## config.mk

```make
export PLATFORM = ihp-sg13g2
export DESIGN_NAME = uart_rx_param
export DESIGN_NICKNAME = d
export VERILOG_FILES = /design/src/rtl/uart_rx_param.sv
export SDC_FILE = /design/constraint.sdc
export NUM_CORES = 1
export LEC_CHECK = 0
export ABC_AREA = 1
export BUFFER_PORTS_ARGS = -buffer_cell sg13g2_buf_4
export CAP_MARGIN = 10
export CORE_ASPECT_RATIO = 1.2
export CORE_MARGIN = 20
export CORE_UTILIZATION = 63
export CTS_CLUSTER_SIZE = 6
export DETAILED_ROUTE_END_ITERATION = 6
export GPL_ROUTABILITY_DRIVEN = 0
export PLACE_DENSITY_LB_ADDON = 0.05
export SLEW_MARGIN = 20
export SYNTH_ARGS = -nofsm -noshare
export SYNTH_HDL_FRONTEND = slang
export SYNTH_SLANG_ARGS = --single-unit
```

## constraint.sdc

```tcl
create_clock -name clk -period 2.8 [get_ports clk]
set_input_delay 0.14 -clock clk [delete_from_list [all_inputs] [get_ports clk]]
set_output_delay 0.14 -clock clk [all_outputs]
set_load 0.01 [all_outputs]
```

## src/rtl/uart_rx_param.sv

```systemverilog
// UART receiver with configurable bit period, word width, parity and stop bits.
// The line is synchronized and each bit is sampled near its centre. Completed
// words sit in a valid/ready holding register. If a word completes while the
// previous one is still unread, the new word is dropped and overrun pulses.
module uart_rx_param #(
  parameter int unsigned CLKS_PER_BIT = 16'd100,
  parameter int unsigned DATA_BITS    = 8,
  parameter int unsigned PARITY       = 0,
  parameter int unsigned STOP_BITS    = 1
) (
  input  logic                 clk,
  input  logic                 rst_n,
  input  logic                 rx_serial,
  output logic [DATA_BITS-1:0] rx_data,
  output logic                 rx_valid,
  input  logic                 rx_ready,
  output logic                 parity_err,
  output logic                 frame_err,
  output logic                 overrun
);

  localparam logic [2:0] StIdle  = 3'd0;
  localparam logic [2:0] StStart = 3'd1;
  localparam logic [2:0] StData  = 3'd2;
  localparam logic [2:0] StPar   = 3'd3;
  localparam logic [2:0] StStop  = 3'd4;

  localparam logic [15:0] BitMax   = 16'(CLKS_PER_BIT - 1);
  localparam logic [15:0] HalfMax  = 16'((CLKS_PER_BIT / 2) - 1);
  localparam logic [3:0]  LastData = 4'(DATA_BITS - 1);
  localparam logic [3:0]  LastStop = 4'(STOP_BITS - 1);

  logic                 r_sync1, r_sync2, r_prev;
  logic [2:0]           r_state, w_state_d;
  logic [15:0]          r_clk_cnt, w_clk_cnt_d;
  logic [3:0]           r_bit_cnt, w_bit_cnt_d;
  logic [DATA_BITS-1:0] r_shift, w_shift_d;
  logic                 r_par_bit, w_par_bit_d;
  logic                 r_ferr_acc, w_ferr_acc_d;
  logic                 r_done, w_done_d;
  logic [DATA_BITS-1:0] r_data;
  logic                 r_valid, r_perr, r_ferr, r_overrun;
  logic                 w_par_xor, w_perr_new;

  // Two-flop synchronizer plus the previous synchronized level for edge detect.
  // r_prev only reads 1 once the line has really been high, which holds off
  // a restart after a break until the line returns to idle.
  always_ff @(posedge clk or negedge rst_n) begin
    if (!rst_n) begin
      r_sync1 <= 1'b1;
      r_sync2 <= 1'b1;
      r_prev  <= 1'b1;
    end else begin
      r_sync1 <= rx_serial;
      r_sync2 <= r_sync1;
      r_prev  <= r_sync2;
    end
  end

  // Receive FSM next-state: bit timing, sampling and frame assembly.
  always_comb begin
    w_state_d    = r_state;
    w_clk_cnt_d  = r_clk_cnt + 16'd1;
    w_bit_cnt_d  = r_bit_cnt;
    w_shift_d    = r_shift;
    w_par_bit_d  = r_par_bit;
    w_ferr_acc_d = r_ferr_acc;
    w_done_d     = 1'b0;
    case (r_state)
      StIdle: begin
        w_clk_cnt_d = 16'd0;
        if (r_prev && !r_sync2) begin
          w_state_d    = StStart;
          w_bit_cnt_d  = 4'd0;
          w_ferr_acc_d = 1'b0;
          w_par_bit_d  = 1'b0;
        end
      end
      StStart: begin
        if (r_clk_cnt == HalfMax) begin
          w_clk_cnt_d = 16'd0;
          // A high sample at mid-start is a glitch, not a frame.
          w_state_d   = r_sync2 ? StIdle : StData;
        end
      end
      StData: begin
        if (r_clk_cnt == BitMax) begin
          w_clk_cnt_d = 16'd0;
          w_shift_d   = {r_sync2, r_shift[DATA_BITS-1:1]};
          if (r_bit_cnt == LastData) begin
            w_bit_cnt_d = 4'd0;
            w_state_d   = (PARITY != 0) ? StPar : StStop;
          end else begin
            w_bit_cnt_d = r_bit_cnt + 4'd1;
          end
        end
      end
      StPar: begin
        if (r_clk_cnt == BitMax) begin
          w_clk_cnt_d = 16'd0;
          w_par_bit_d = r_sync2;
          w_state_d   = StStop;
        end
      end
      StStop: begin
        if (r_clk_cnt == BitMax) begin
          w_clk_cnt_d = 16'd0;
          if (!r_sync2) w_ferr_acc_d = 1'b1;
          if (r_bit_cnt == LastStop) begin
            w_bit_cnt_d = 4'd0;
            w_state_d   = StIdle;
            w_done_d    = 1'b1;
          end else begin
            w_bit_cnt_d = r_bit_cnt + 4'd1;
          end
        end
      end
      default: begin
        w_state_d   = StIdle;
        w_clk_cnt_d = 16'd0;
      end
    endcase
  end

  // Receive FSM state registers.
  always_ff @(posedge clk or negedge rst_n) begin
    if (!rst_n) begin
      r_state    <= StIdle;
      r_clk_cnt  <= 16'd0;
      r_bit_cnt  <= 4'd0;
      r_shift    <= '0;
      r_par_bit  <= 1'b0;
      r_ferr_acc <= 1'b0;
      r_done     <= 1'b0;
    end else begin
      r_state    <= w_state_d;
      r_clk_cnt  <= w_clk_cnt_d;
      r_bit_cnt  <= w_bit_cnt_d;
      r_shift    <= w_shift_d;
      r_par_bit  <= w_par_bit_d;
      r_ferr_acc <= w_ferr_acc_d;
      r_done     <= w_done_d;
    end
  end

  // Odd parity wants the total XOR at 1, even wants it at 0.
  always_comb begin
    w_par_xor = (^r_shift) ^ r_par_bit;
    if (PARITY == 1)      w_perr_new = ~w_par_xor;
    else if (PARITY == 2) w_perr_new = w_par_xor;
    else                  w_perr_new = 1'b0;
  end

  // Output holding register with valid/ready handshake and overrun detection.
  always_ff @(posedge clk or negedge rst_n) begin
    if (!rst_n) begin
      r_data    <= '0;
      r_valid   <= 1'b0;
      r_perr    <= 1'b0;
      r_ferr    <= 1'b0;
      r_overrun <= 1'b0;
    end else begin
      r_overrun <= 1'b0;
      if (r_done && (!r_valid || rx_ready)) begin
        r_data  <= r_shift;
        r_perr  <= w_perr_new;
        r_ferr  <= r_ferr_acc;
        r_valid <= 1'b1;
      end else if (r_done) begin
        r_overrun <= 1'b1;
      end else if (r_valid && rx_ready) begin
        r_valid <= 1'b0;
      end
    end
  end

  assign rx_data    = r_data;
  assign rx_valid   = r_valid;
  assign parity_err = r_perr;
  assign frame_err  = r_ferr;
  assign overrun    = r_overrun;

endmodule

```

Word level (Yosys, flattened, before mapping)
Index checks and enable logic that the tools add are counted.
- mux-type cells: 30
- reduce and logical (&&, ||, !) cells: 17
- add/subtract/negate cells: 2
- equality and inequality tests: 16
- operators with widths (kind ; count):
    16-bit two-way mux ; 2
    16-bit case mux with 2 select lines ; 1
    3-bit two-way mux ; 7
    4-bit two-way mux ; 5
    16-bit by 1-bit adder with 16-bit output (second input constant) ; 1
    16-bit by 6-bit == test with 1-bit output (second input constant) ; 1
    16-bit by 7-bit == test with 1-bit output (second input constant) ; 1
    2-bit != test (second input constant) ; 8
    3-bit case mux with 5 select lines ; 1
    4-bit case mux with 3 select lines ; 1
    1-bit two-way mux ; 11
    4-bit AND reduction ; 2
    7-bit AND reduction ; 1
    3-bit by 2-bit == test with 1-bit output (second input constant) ; 2
    4-bit by 1-bit adder with 4-bit output (second input constant) ; 1
    4-bit by 3-bit == test with 1-bit output (second input constant) ; 1
    4-bit logical NOT ; 1
    2-bit AND reduction ; 2
    2-bit nonzero test ; 2
    3-bit by 1-bit == test with 1-bit output (second input constant) ; 1
    3-bit == test (second input constant) ; 1
    1-bit logical AND ; 3
    3-bit logical NOT ; 1
    3-bit nonzero test ; 1
    6 further kinds ; 7
- word-level logic and storage cells: 78
- bits of input ports: 4
- flip-flop bits (word level): 47
- output and inout port bits: 12

Logic depth before layout (Yosys ltp)
Gate-level depths: netlist of the first run.
- depth in word-level cells: 5
- mapped depth: 11
- gate-level depth less buffers: 11

Worst setup path after synthesis of the first run
Ideal clock, no wire load.
- path kind: reg2reg
- start point: register r_clk_cnt[1]
- end point: register r_clk_cnt[15]
- clock period less this slack: 1275 ps
- arrival: 1156 ps
- path buffers: 0
- slack: 1525 ps
- library setup time: 119 ps
- stages on the path, launching flop included: 10
- required time: 2681 ps
- path through: dfrbpq_1 -> nand2_2 -> nor3_2 -> nand4_1 -> nor3_2 -> nand3_1 -> nor3_2 -> nand2_2 -> nand2b_2 -> nor2b_2
- cells in the longest elaborated chain, start to end: 3
- elaborated cells on any way between the ends: 6
- those cells by class: add/sub: 1; eq/ne: 2; mux: 3
- RTL lines (item ; RTL line ; source):
    start: declaration ; 35 ; logic [15:0] r_clk_cnt, w_clk_cnt_d;
    start signal: assignment ; 137 ; r_clk_cnt <= w_clk_cnt_d;
    16-bit by 1-bit adder with 16-bit output (tied with other cells) ; 63 ; w_clk_cnt_d = r_clk_cnt + 16'd1;
    16-bit two-way mux, on equally long branches ; - ;
    16-bit case mux with 2 select lines (*) ; 69 ; case (r_state)
    named net w_clk_cnt_d[15] ; 35 ;
The timed path passes the listed nets; every way through them passes the cells marked *.
A chain may end at the register's enable or synchronous reset.

Worst setup path after layout of the first run
Same ends and word-level chain as after synthesis.

==> results_dict.tcl, run 1 <==
set metrics [dict create \
    status "finished clean" \
    fanout_violations 0 \
    tightest_slew_ns 0.326 \
    grt_pass1_vias 1642 \
    p_clk_frac 0.165 \
    final_nets 274 \
    relSlewSlack 0.870 \
    hold_viol 0 \
    rsz0062_at_grt "false" \
    wirelength_um 5940 \
    path_class "flop to flop" \
    synth_warnings 1 \
    slew_violations 0 \
    cts.sinks 47 \
    grt.overflow.total 0 \
    cts_tree "done" \
    well_tap_count 0 \
    syn_area_per_cell_um2 16.2 \
    synthCells 237 \
    grt_pass1_wl_um 9820 \
    critPathMaxStageDelay_ns 0.22 \
    p_int_uw 1180 \
    switching_share 0.237 \
    grt.total_usage 0.0629 \
    finalSetupViolCount 0 \
    whs_ns 0.0335 \
    die_x_um 111 \
    preCtsSetupSlack_ns 1.30 \
    ir_drop_mv 4.93 \
    timing.fmax_ghz 0.650 \
    wire_per_inst_um 22.1 \
    power_switching_uw 368 \
    final_cells 269 \
    cts-root-buf "buf_4" \
    path_common_cell "nor3_2" \
    power.leakage_uw 0.108 \
    path_cells "nand2_2 -> nor3_2 -> nand4_1 -> nor3_2 -> nand3_1 -> nor3_2 -> nand2_2 -> nand2b_2 -> nor2b_2" \
    via_per_inst 6.28 \
    vias 1689 \
    min_period_over_period 0.550 \
    start_util 0.681 \
    post_cts_resized 0 \
    post-dp-hpwl_um 4660 \
    seqPwrFrac 0.649 \
    drt-metal2-wl_um 3420 \
    std_cell_rows 21 \
    start_kind "flop" \
    synth_nets 241 \
    dr_wl_metal4_um 199 \
    p_comb_frac 0.186 \
    drt-initial-drc-count 111 \
    critPathCaptureType "flop" \
    htreeDepth 3 \
    cp.arrival_ns 1.65 \
    areaGrowthSynthToFinish_pct 10.3 \
    cts.clk_slew.worst_paths_ns 0.05 \
    placed_cells 259 \
    drc_errors 0 \
    postCtsSetupBuffers 0 \
    io_buffers 14 \
    setup_tns_ns 0 \
    die_area_um2 14000 \
    netlist_area_um2 3840 \
    crit_fanout 4 \
    ios 16 \
    num_antenna_cells 0 \
    drv_cap 0 \
    postCtsHoldBufs 0 \
    ys_seq_elements 47 \
    fin_crit_ns 1.54 \
    route.metal3.wl_um 2320 \
    p_total_uw 1550 \
    setup_slack_ns 1.26 \
    critical_path_buf_inv_count 0 \
    critPathRequiredTime_ns 2.91 \
    design.core.area_um2 5640 \
    crit_slowest_cell "dfrbpq_1" \
    path_delay_family "simple AND/OR/NAND/NOR gates" \
    skew_ns 0.00550 \
    grt_antenna_before_repair 0 \
    hold_class "input pin to flop" \
    powerDensity_nw_per_um2 366 \
    clk_path_buf_depth 2 \
    seq_area_frac_synth 0.600 \
    fp.dieH_um 126 \
    grt_max_degree 9 \
    drive_above_1_share 0.112 \
    synth.distinct_cells 25 \
    cts_buffers 9 \
    dr.pass1.iters 5 \
    ant_nets 0 \
    clock_latency_ns 0.22 \
]
-- per-stage QoR --
stage,utilization,instance area (um^2)
final,0.751,4240
after global routing,0.751,4240
after CTS,0.751,4240
after detailed placement,0.727,4100
after global placement,0.727,4100
after floorplan,-,3840
-- cell type report --
type                    instances  area, um^2
repair buffers                 26         290
flip-flops and latches         47        2300
multi-input cells             146        1290
fillers                       256        1400
clock buffers                   9         131
clock inverters                 1        5.44
inverters                      39         212
tie cells                       1        7.26
-- logic make-up after synthesis --
logic type                share of synthesized area
other                                       0.00189
AOI/OAI and AO/OA                            0.0846
muxes                                       0.00473
xor gates and xnor gates                    0.00378
DFF                                           0.600
buffers and inverters                        0.0629
and+or+nand+nor                               0.242
-- layer usage --
layer   GRT usage  part of all wire  up-vias
Metal1          -                 -      865
Metal2      0.181              0.58      769
Metal3     0.0831              0.39       55
Metal4          0             0.034        0
Metal5          0                 0        -
-- final timing paths --
check | from | end | slack, ns | depth (start not counted)
max reg2reg | r_clk_cnt[1] | r_clk_cnt[15] | 1.26 | 9
min | rx_serial | r_sync1 | 0.03 | 2
min in group asynchronous | rst_n | r_clk_cnt[8] | 0.12 | 1
min reg2reg | r_sync1 | r_sync2 | 0.21 | 0
max | r_clk_cnt[1] | r_clk_cnt[15] | 1.26 | 9
max in group asynchronous | rst_n | rx_data[2] | 2.02 | 4
-- state kept, by name, summed over array words and instances, names as in the netlist --
register,cells
r_clk_cnt,16
r_bit_cnt,4
r_sync1,1
frame_err,1
rx_data,8
r_sync2,1
r_done,1
r_shift,8
overrun,1
r_state,3
rx_valid,1
r_prev,1
r_ferr_acc,1
-- synth_stat cells --
cell type,n,area share
nor2_1,29,0.055
nand2b_2,1,0.0038
nand2_1,34,0.064
nor4_1,2,0.0057
mux2_1,1,0.0047
a21oi_1,8,0.019
a21o_1,2,0.0066
nor2b_2,1,0.0033
nand2_2,2,0.0057
nand2b_1,3,0.0071
nand3b_1,2,0.0066
nor3_2,3,0.013
tielo,1,0.0019
o21ai_1,25,0.059
and3_1,1,0.0033
nor3_1,16,0.038
or4_1,1,0.0038
buf_1,4,0.0076
inv_1,39,0.055
and2_1,1,0.0024
xnor2_1,1,0.0038
nand4_1,1,0.0028
nand3_1,10,0.024
nor2b_1,2,0.0047
dfrbpq_1,47,0.60
-- placed cells by master (no fill, tap or decap), types with 2 or more instances in the layout --
cell       n
dfrbpq_1  47
inv_1     40
nand2_1   34
nor2_1    29
o21ai_1   25
buf_4     23
nor3_1    16
buf_1     12
nand3_1   10
a21oi_1    8
nor3_2     3
nand2b_1   3
nand2_2    2
nor2b_1    2
nor4_1     2
nand3b_1   2
a21o_1     2
-- power groups by stage --
stage	clock [uW]	sequential [uW]	combinational [uW]
after floorplan	0	1010	203
after CTS	261	1010	283
final	256	1010	289
after global routing	282	1010	323
after global placement	0	1010	265
after detailed placement	0	1020	283
(Power assumes the default switching activity.)
==> inputs of run 2 (changes only) <==
--- a/config.mk
+++ b/config.mk
@@ -10,7 +10,7 @@
 export CAP_MARGIN = 10
 export CORE_ASPECT_RATIO = 1.2
 export CORE_MARGIN = 20
-export CORE_UTILIZATION = 63
+export CORE_UTILIZATION = 58
 export CTS_CLUSTER_SIZE = 6
 export DETAILED_ROUTE_END_ITERATION = 6
 export GPL_ROUTABILITY_DRIVEN = 0
==> constraint.sdc (replaced) <==
create_clock -name clk -period 1.5 [get_ports clk]
set_input_delay 0.075 -clock clk [delete_from_list [all_inputs] [get_ports clk]]
set_output_delay 0.075 -clock clk [all_outputs]
set_load 0.01 [all_outputs]
==> results_dict.tcl, run 2 (synthesis gave the netlist of run 1 again) <==
set metrics [dict create \
    clk_path_buf_depth 2 \
    path_delay_family "simple AND/OR/NAND/NOR gates" \
    final_nets 291 \
    relSlewSlack 0.893 \
    power_switching_uw 657 \
    critical_path_buf_inv_count 4 \
    slew_violations 0 \
    grt.total_usage 0.0532 \
    grt.overflow.total 0 \
    design.core.area_um2 6150 \
    io_buffers 14 \
    wirelength_um 5240 \
    final_common_cell "dfrbpq_1" \
    cp.arrival_ns 1.60 \
    post-dp-hpwl_um 3860 \
    cts.sinks 47 \
    top_register "r_clk_cnt" \
    grt_pass1_wl_um 8560 \
    p_comb_frac 0.184 \
    powerDensity_nw_per_um2 659 \
    route.metal3.wl_um 2260 \
    switching_share 0.227 \
    via_per_inst 5.64 \
    cp_num_cells 11 \
    ant_nets 0 \
    drt-initial-drc-count 93 \
    std_cell_rows 22 \
    dr_wl_metal4_um 100 \
    grt_max_degree 9 \
    skew_ns 0.00332 \
    cts.clk_slew.worst_paths_ns 0.05 \
    violations "setup timing" \
    die_area_um2 14800 \
    cp-startpoint "r_clk_cnt[1]" \
    path_cells "nand2_2 -> nor3_2 -> nand4_1 -> nor3_2 -> nand3_1 -> buf_1 -> buf_1 -> buf_1 -> inv_1 -> nor2_1 -> nor3_1" \
    path_common_cell "buf_1" \
    tightest_slew_ns 0.269 \
    critPathMaxStageDelay_ns 0.22 \
    drt-metal2-wl_um 2880 \
    final_cell_mix "45 x dfrbpq_1, 40 x inv_1, 34 x nand2_1" \
    areaGrowthSynthToFinish_pct 14.1 \
    vias 1613 \
    cts_buffers 9 \
    p_clk_frac 0.165 \
    cts-root-buf "buf_4" \
    fin_crit_ns 1.50 \
    hold_class "input pin to flop" \
    critPathCapture "r_clk_cnt[12]" \
    hold_viol 0 \
    r2r-start "r_clk_cnt[1]" \
    path_class "flop to flop" \
    start_util 0.625 \
    well_tap_count 0 \
    min_period_over_period 1.00 \
    p_int_uw 2230 \
    critPathRequiredTime_ns 1.60 \
    drive_above_1_share 0.112 \
    drv_cap 0 \
    rsz0062_at_grt "true" \
    rrSetupSlack_ns -0.001 \
    seqPwrFrac 0.651 \
    power.leakage_uw 0.132 \
    whs_ns 0.0614 \
    start_kind "flop" \
    critPathCaptureType "flop" \
    r2r_cells 11 \
    wire_per_inst_um 18.3 \
    clock_latency_ns 0.23 \
    top_layer "Metal4" \
    grt_pass1_vias 1575 \
    fp.dieH_um 129 \
    num_antenna_cells 0 \
    r2r-end "r_clk_cnt[12]" \
    fanout_violations 0 \
    cts_tree "done" \
    finalSetupViolCount 1 \
    setup_slack_ns -0.00138 \
    drc_errors 0 \
    ir_drop_mv 7.04 \
    largest_reg_flops 16 \
    dr.pass1.iters 4 \
    die_x_um 114 \
    timing.fmax_ghz 0.666 \
    htreeDepth 3 \
    status "finished with violations" \
    preCtsSetupSlack_ns 0.0817 \
    crit_slowest_cell "nand4_1" \
    crit_fanout 4 \
    grt_antenna_before_repair 0 \
    ios 16 \
]
==> run 2: cell count changes in the layout (fill, tap and decap cells not counted), sizes merged <==
cell / delta
dlygate4sd3: +2
buf: +15
==> run 2: layout make-up <==
class                      count  area, um^2
sequential                    47        2310
tie                            1        7.26
multi-input combinational    146        1290
inverter                      39         212
timing repair buffer          43         432
clock inverter                 1        5.44
fill                         296        1770
clock buffer                   9         131
==> run 2: repair_timing <==
item,CTS,global route
hold buffers,1,1
gates resized for setup,0,2
endpoints found under the hold margin,1,1
setup endpoints to repair,0,6
setup buffers,0,8
==> run 2: layer usage <==
layer   GRT usage  vias to the layer above
Metal5          0                        -
Metal4          0                        0
Metal3     0.0807                       22
Metal2      0.139                      698
Metal1          -                      893
==> run 2: worst register-to-register path: stages, from the launching register on <==
cell and delay (ns):
dfrbpq_2 0.21, nand2_2 0.07, nor3_2 0.15, nand4_1 0.22, nor3_2 0.17, nand3_1 0.17, buf_1 0.11, buf_1 0.07
buf_1 0.06, inv_1 0.04, nor2_1 0.03, nor3_1 0.07
==> run 2: worst min path at each step <==
stage,endpoint,depth (start not counted),start
3_5_place_dp,r_sync2,0,r_sync1
6_report,overrun,3,rx_ready
5_1_grt,overrun,3,rx_ready
3_3_place_gp,r_sync2,0,r_sync1
4_1_cts,r_bit_cnt[0],1,rst_n
2_1_floorplan,r_sync1,1,rx_serial
==> run 2: power by group through the flow <==
stage          logic (uW)  registers [uW]  clock network [uW]
6_report              531            1880                 477
5_1_grt               608            1890                 542
4_1_cts               525            1870                 502
3_5_place_dp          523            1900                   0
3_3_place_gp          513            1900                   0
2_1_floorplan         380            1880                   0
==> run 2: through the flow <==
step | setup TNS, ns | cell area, um^2 | std cells | utilization | total power, uW
after detailed placement | 0 | 4150 | 266 | 0.675 | 2420
after CTS | 0 | 4300 | 277 | 0.700 | 2900
after floorplan | 0 | 3840 | 237 | - | 2260
after global placement | 0 | 4150 | 266 | 0.675 | 2410
after global routing | -0.531 | 4380 | 286 | 0.713 | 3040
final | -0.00138 | 4380 | 286 | 0.713 | 2890
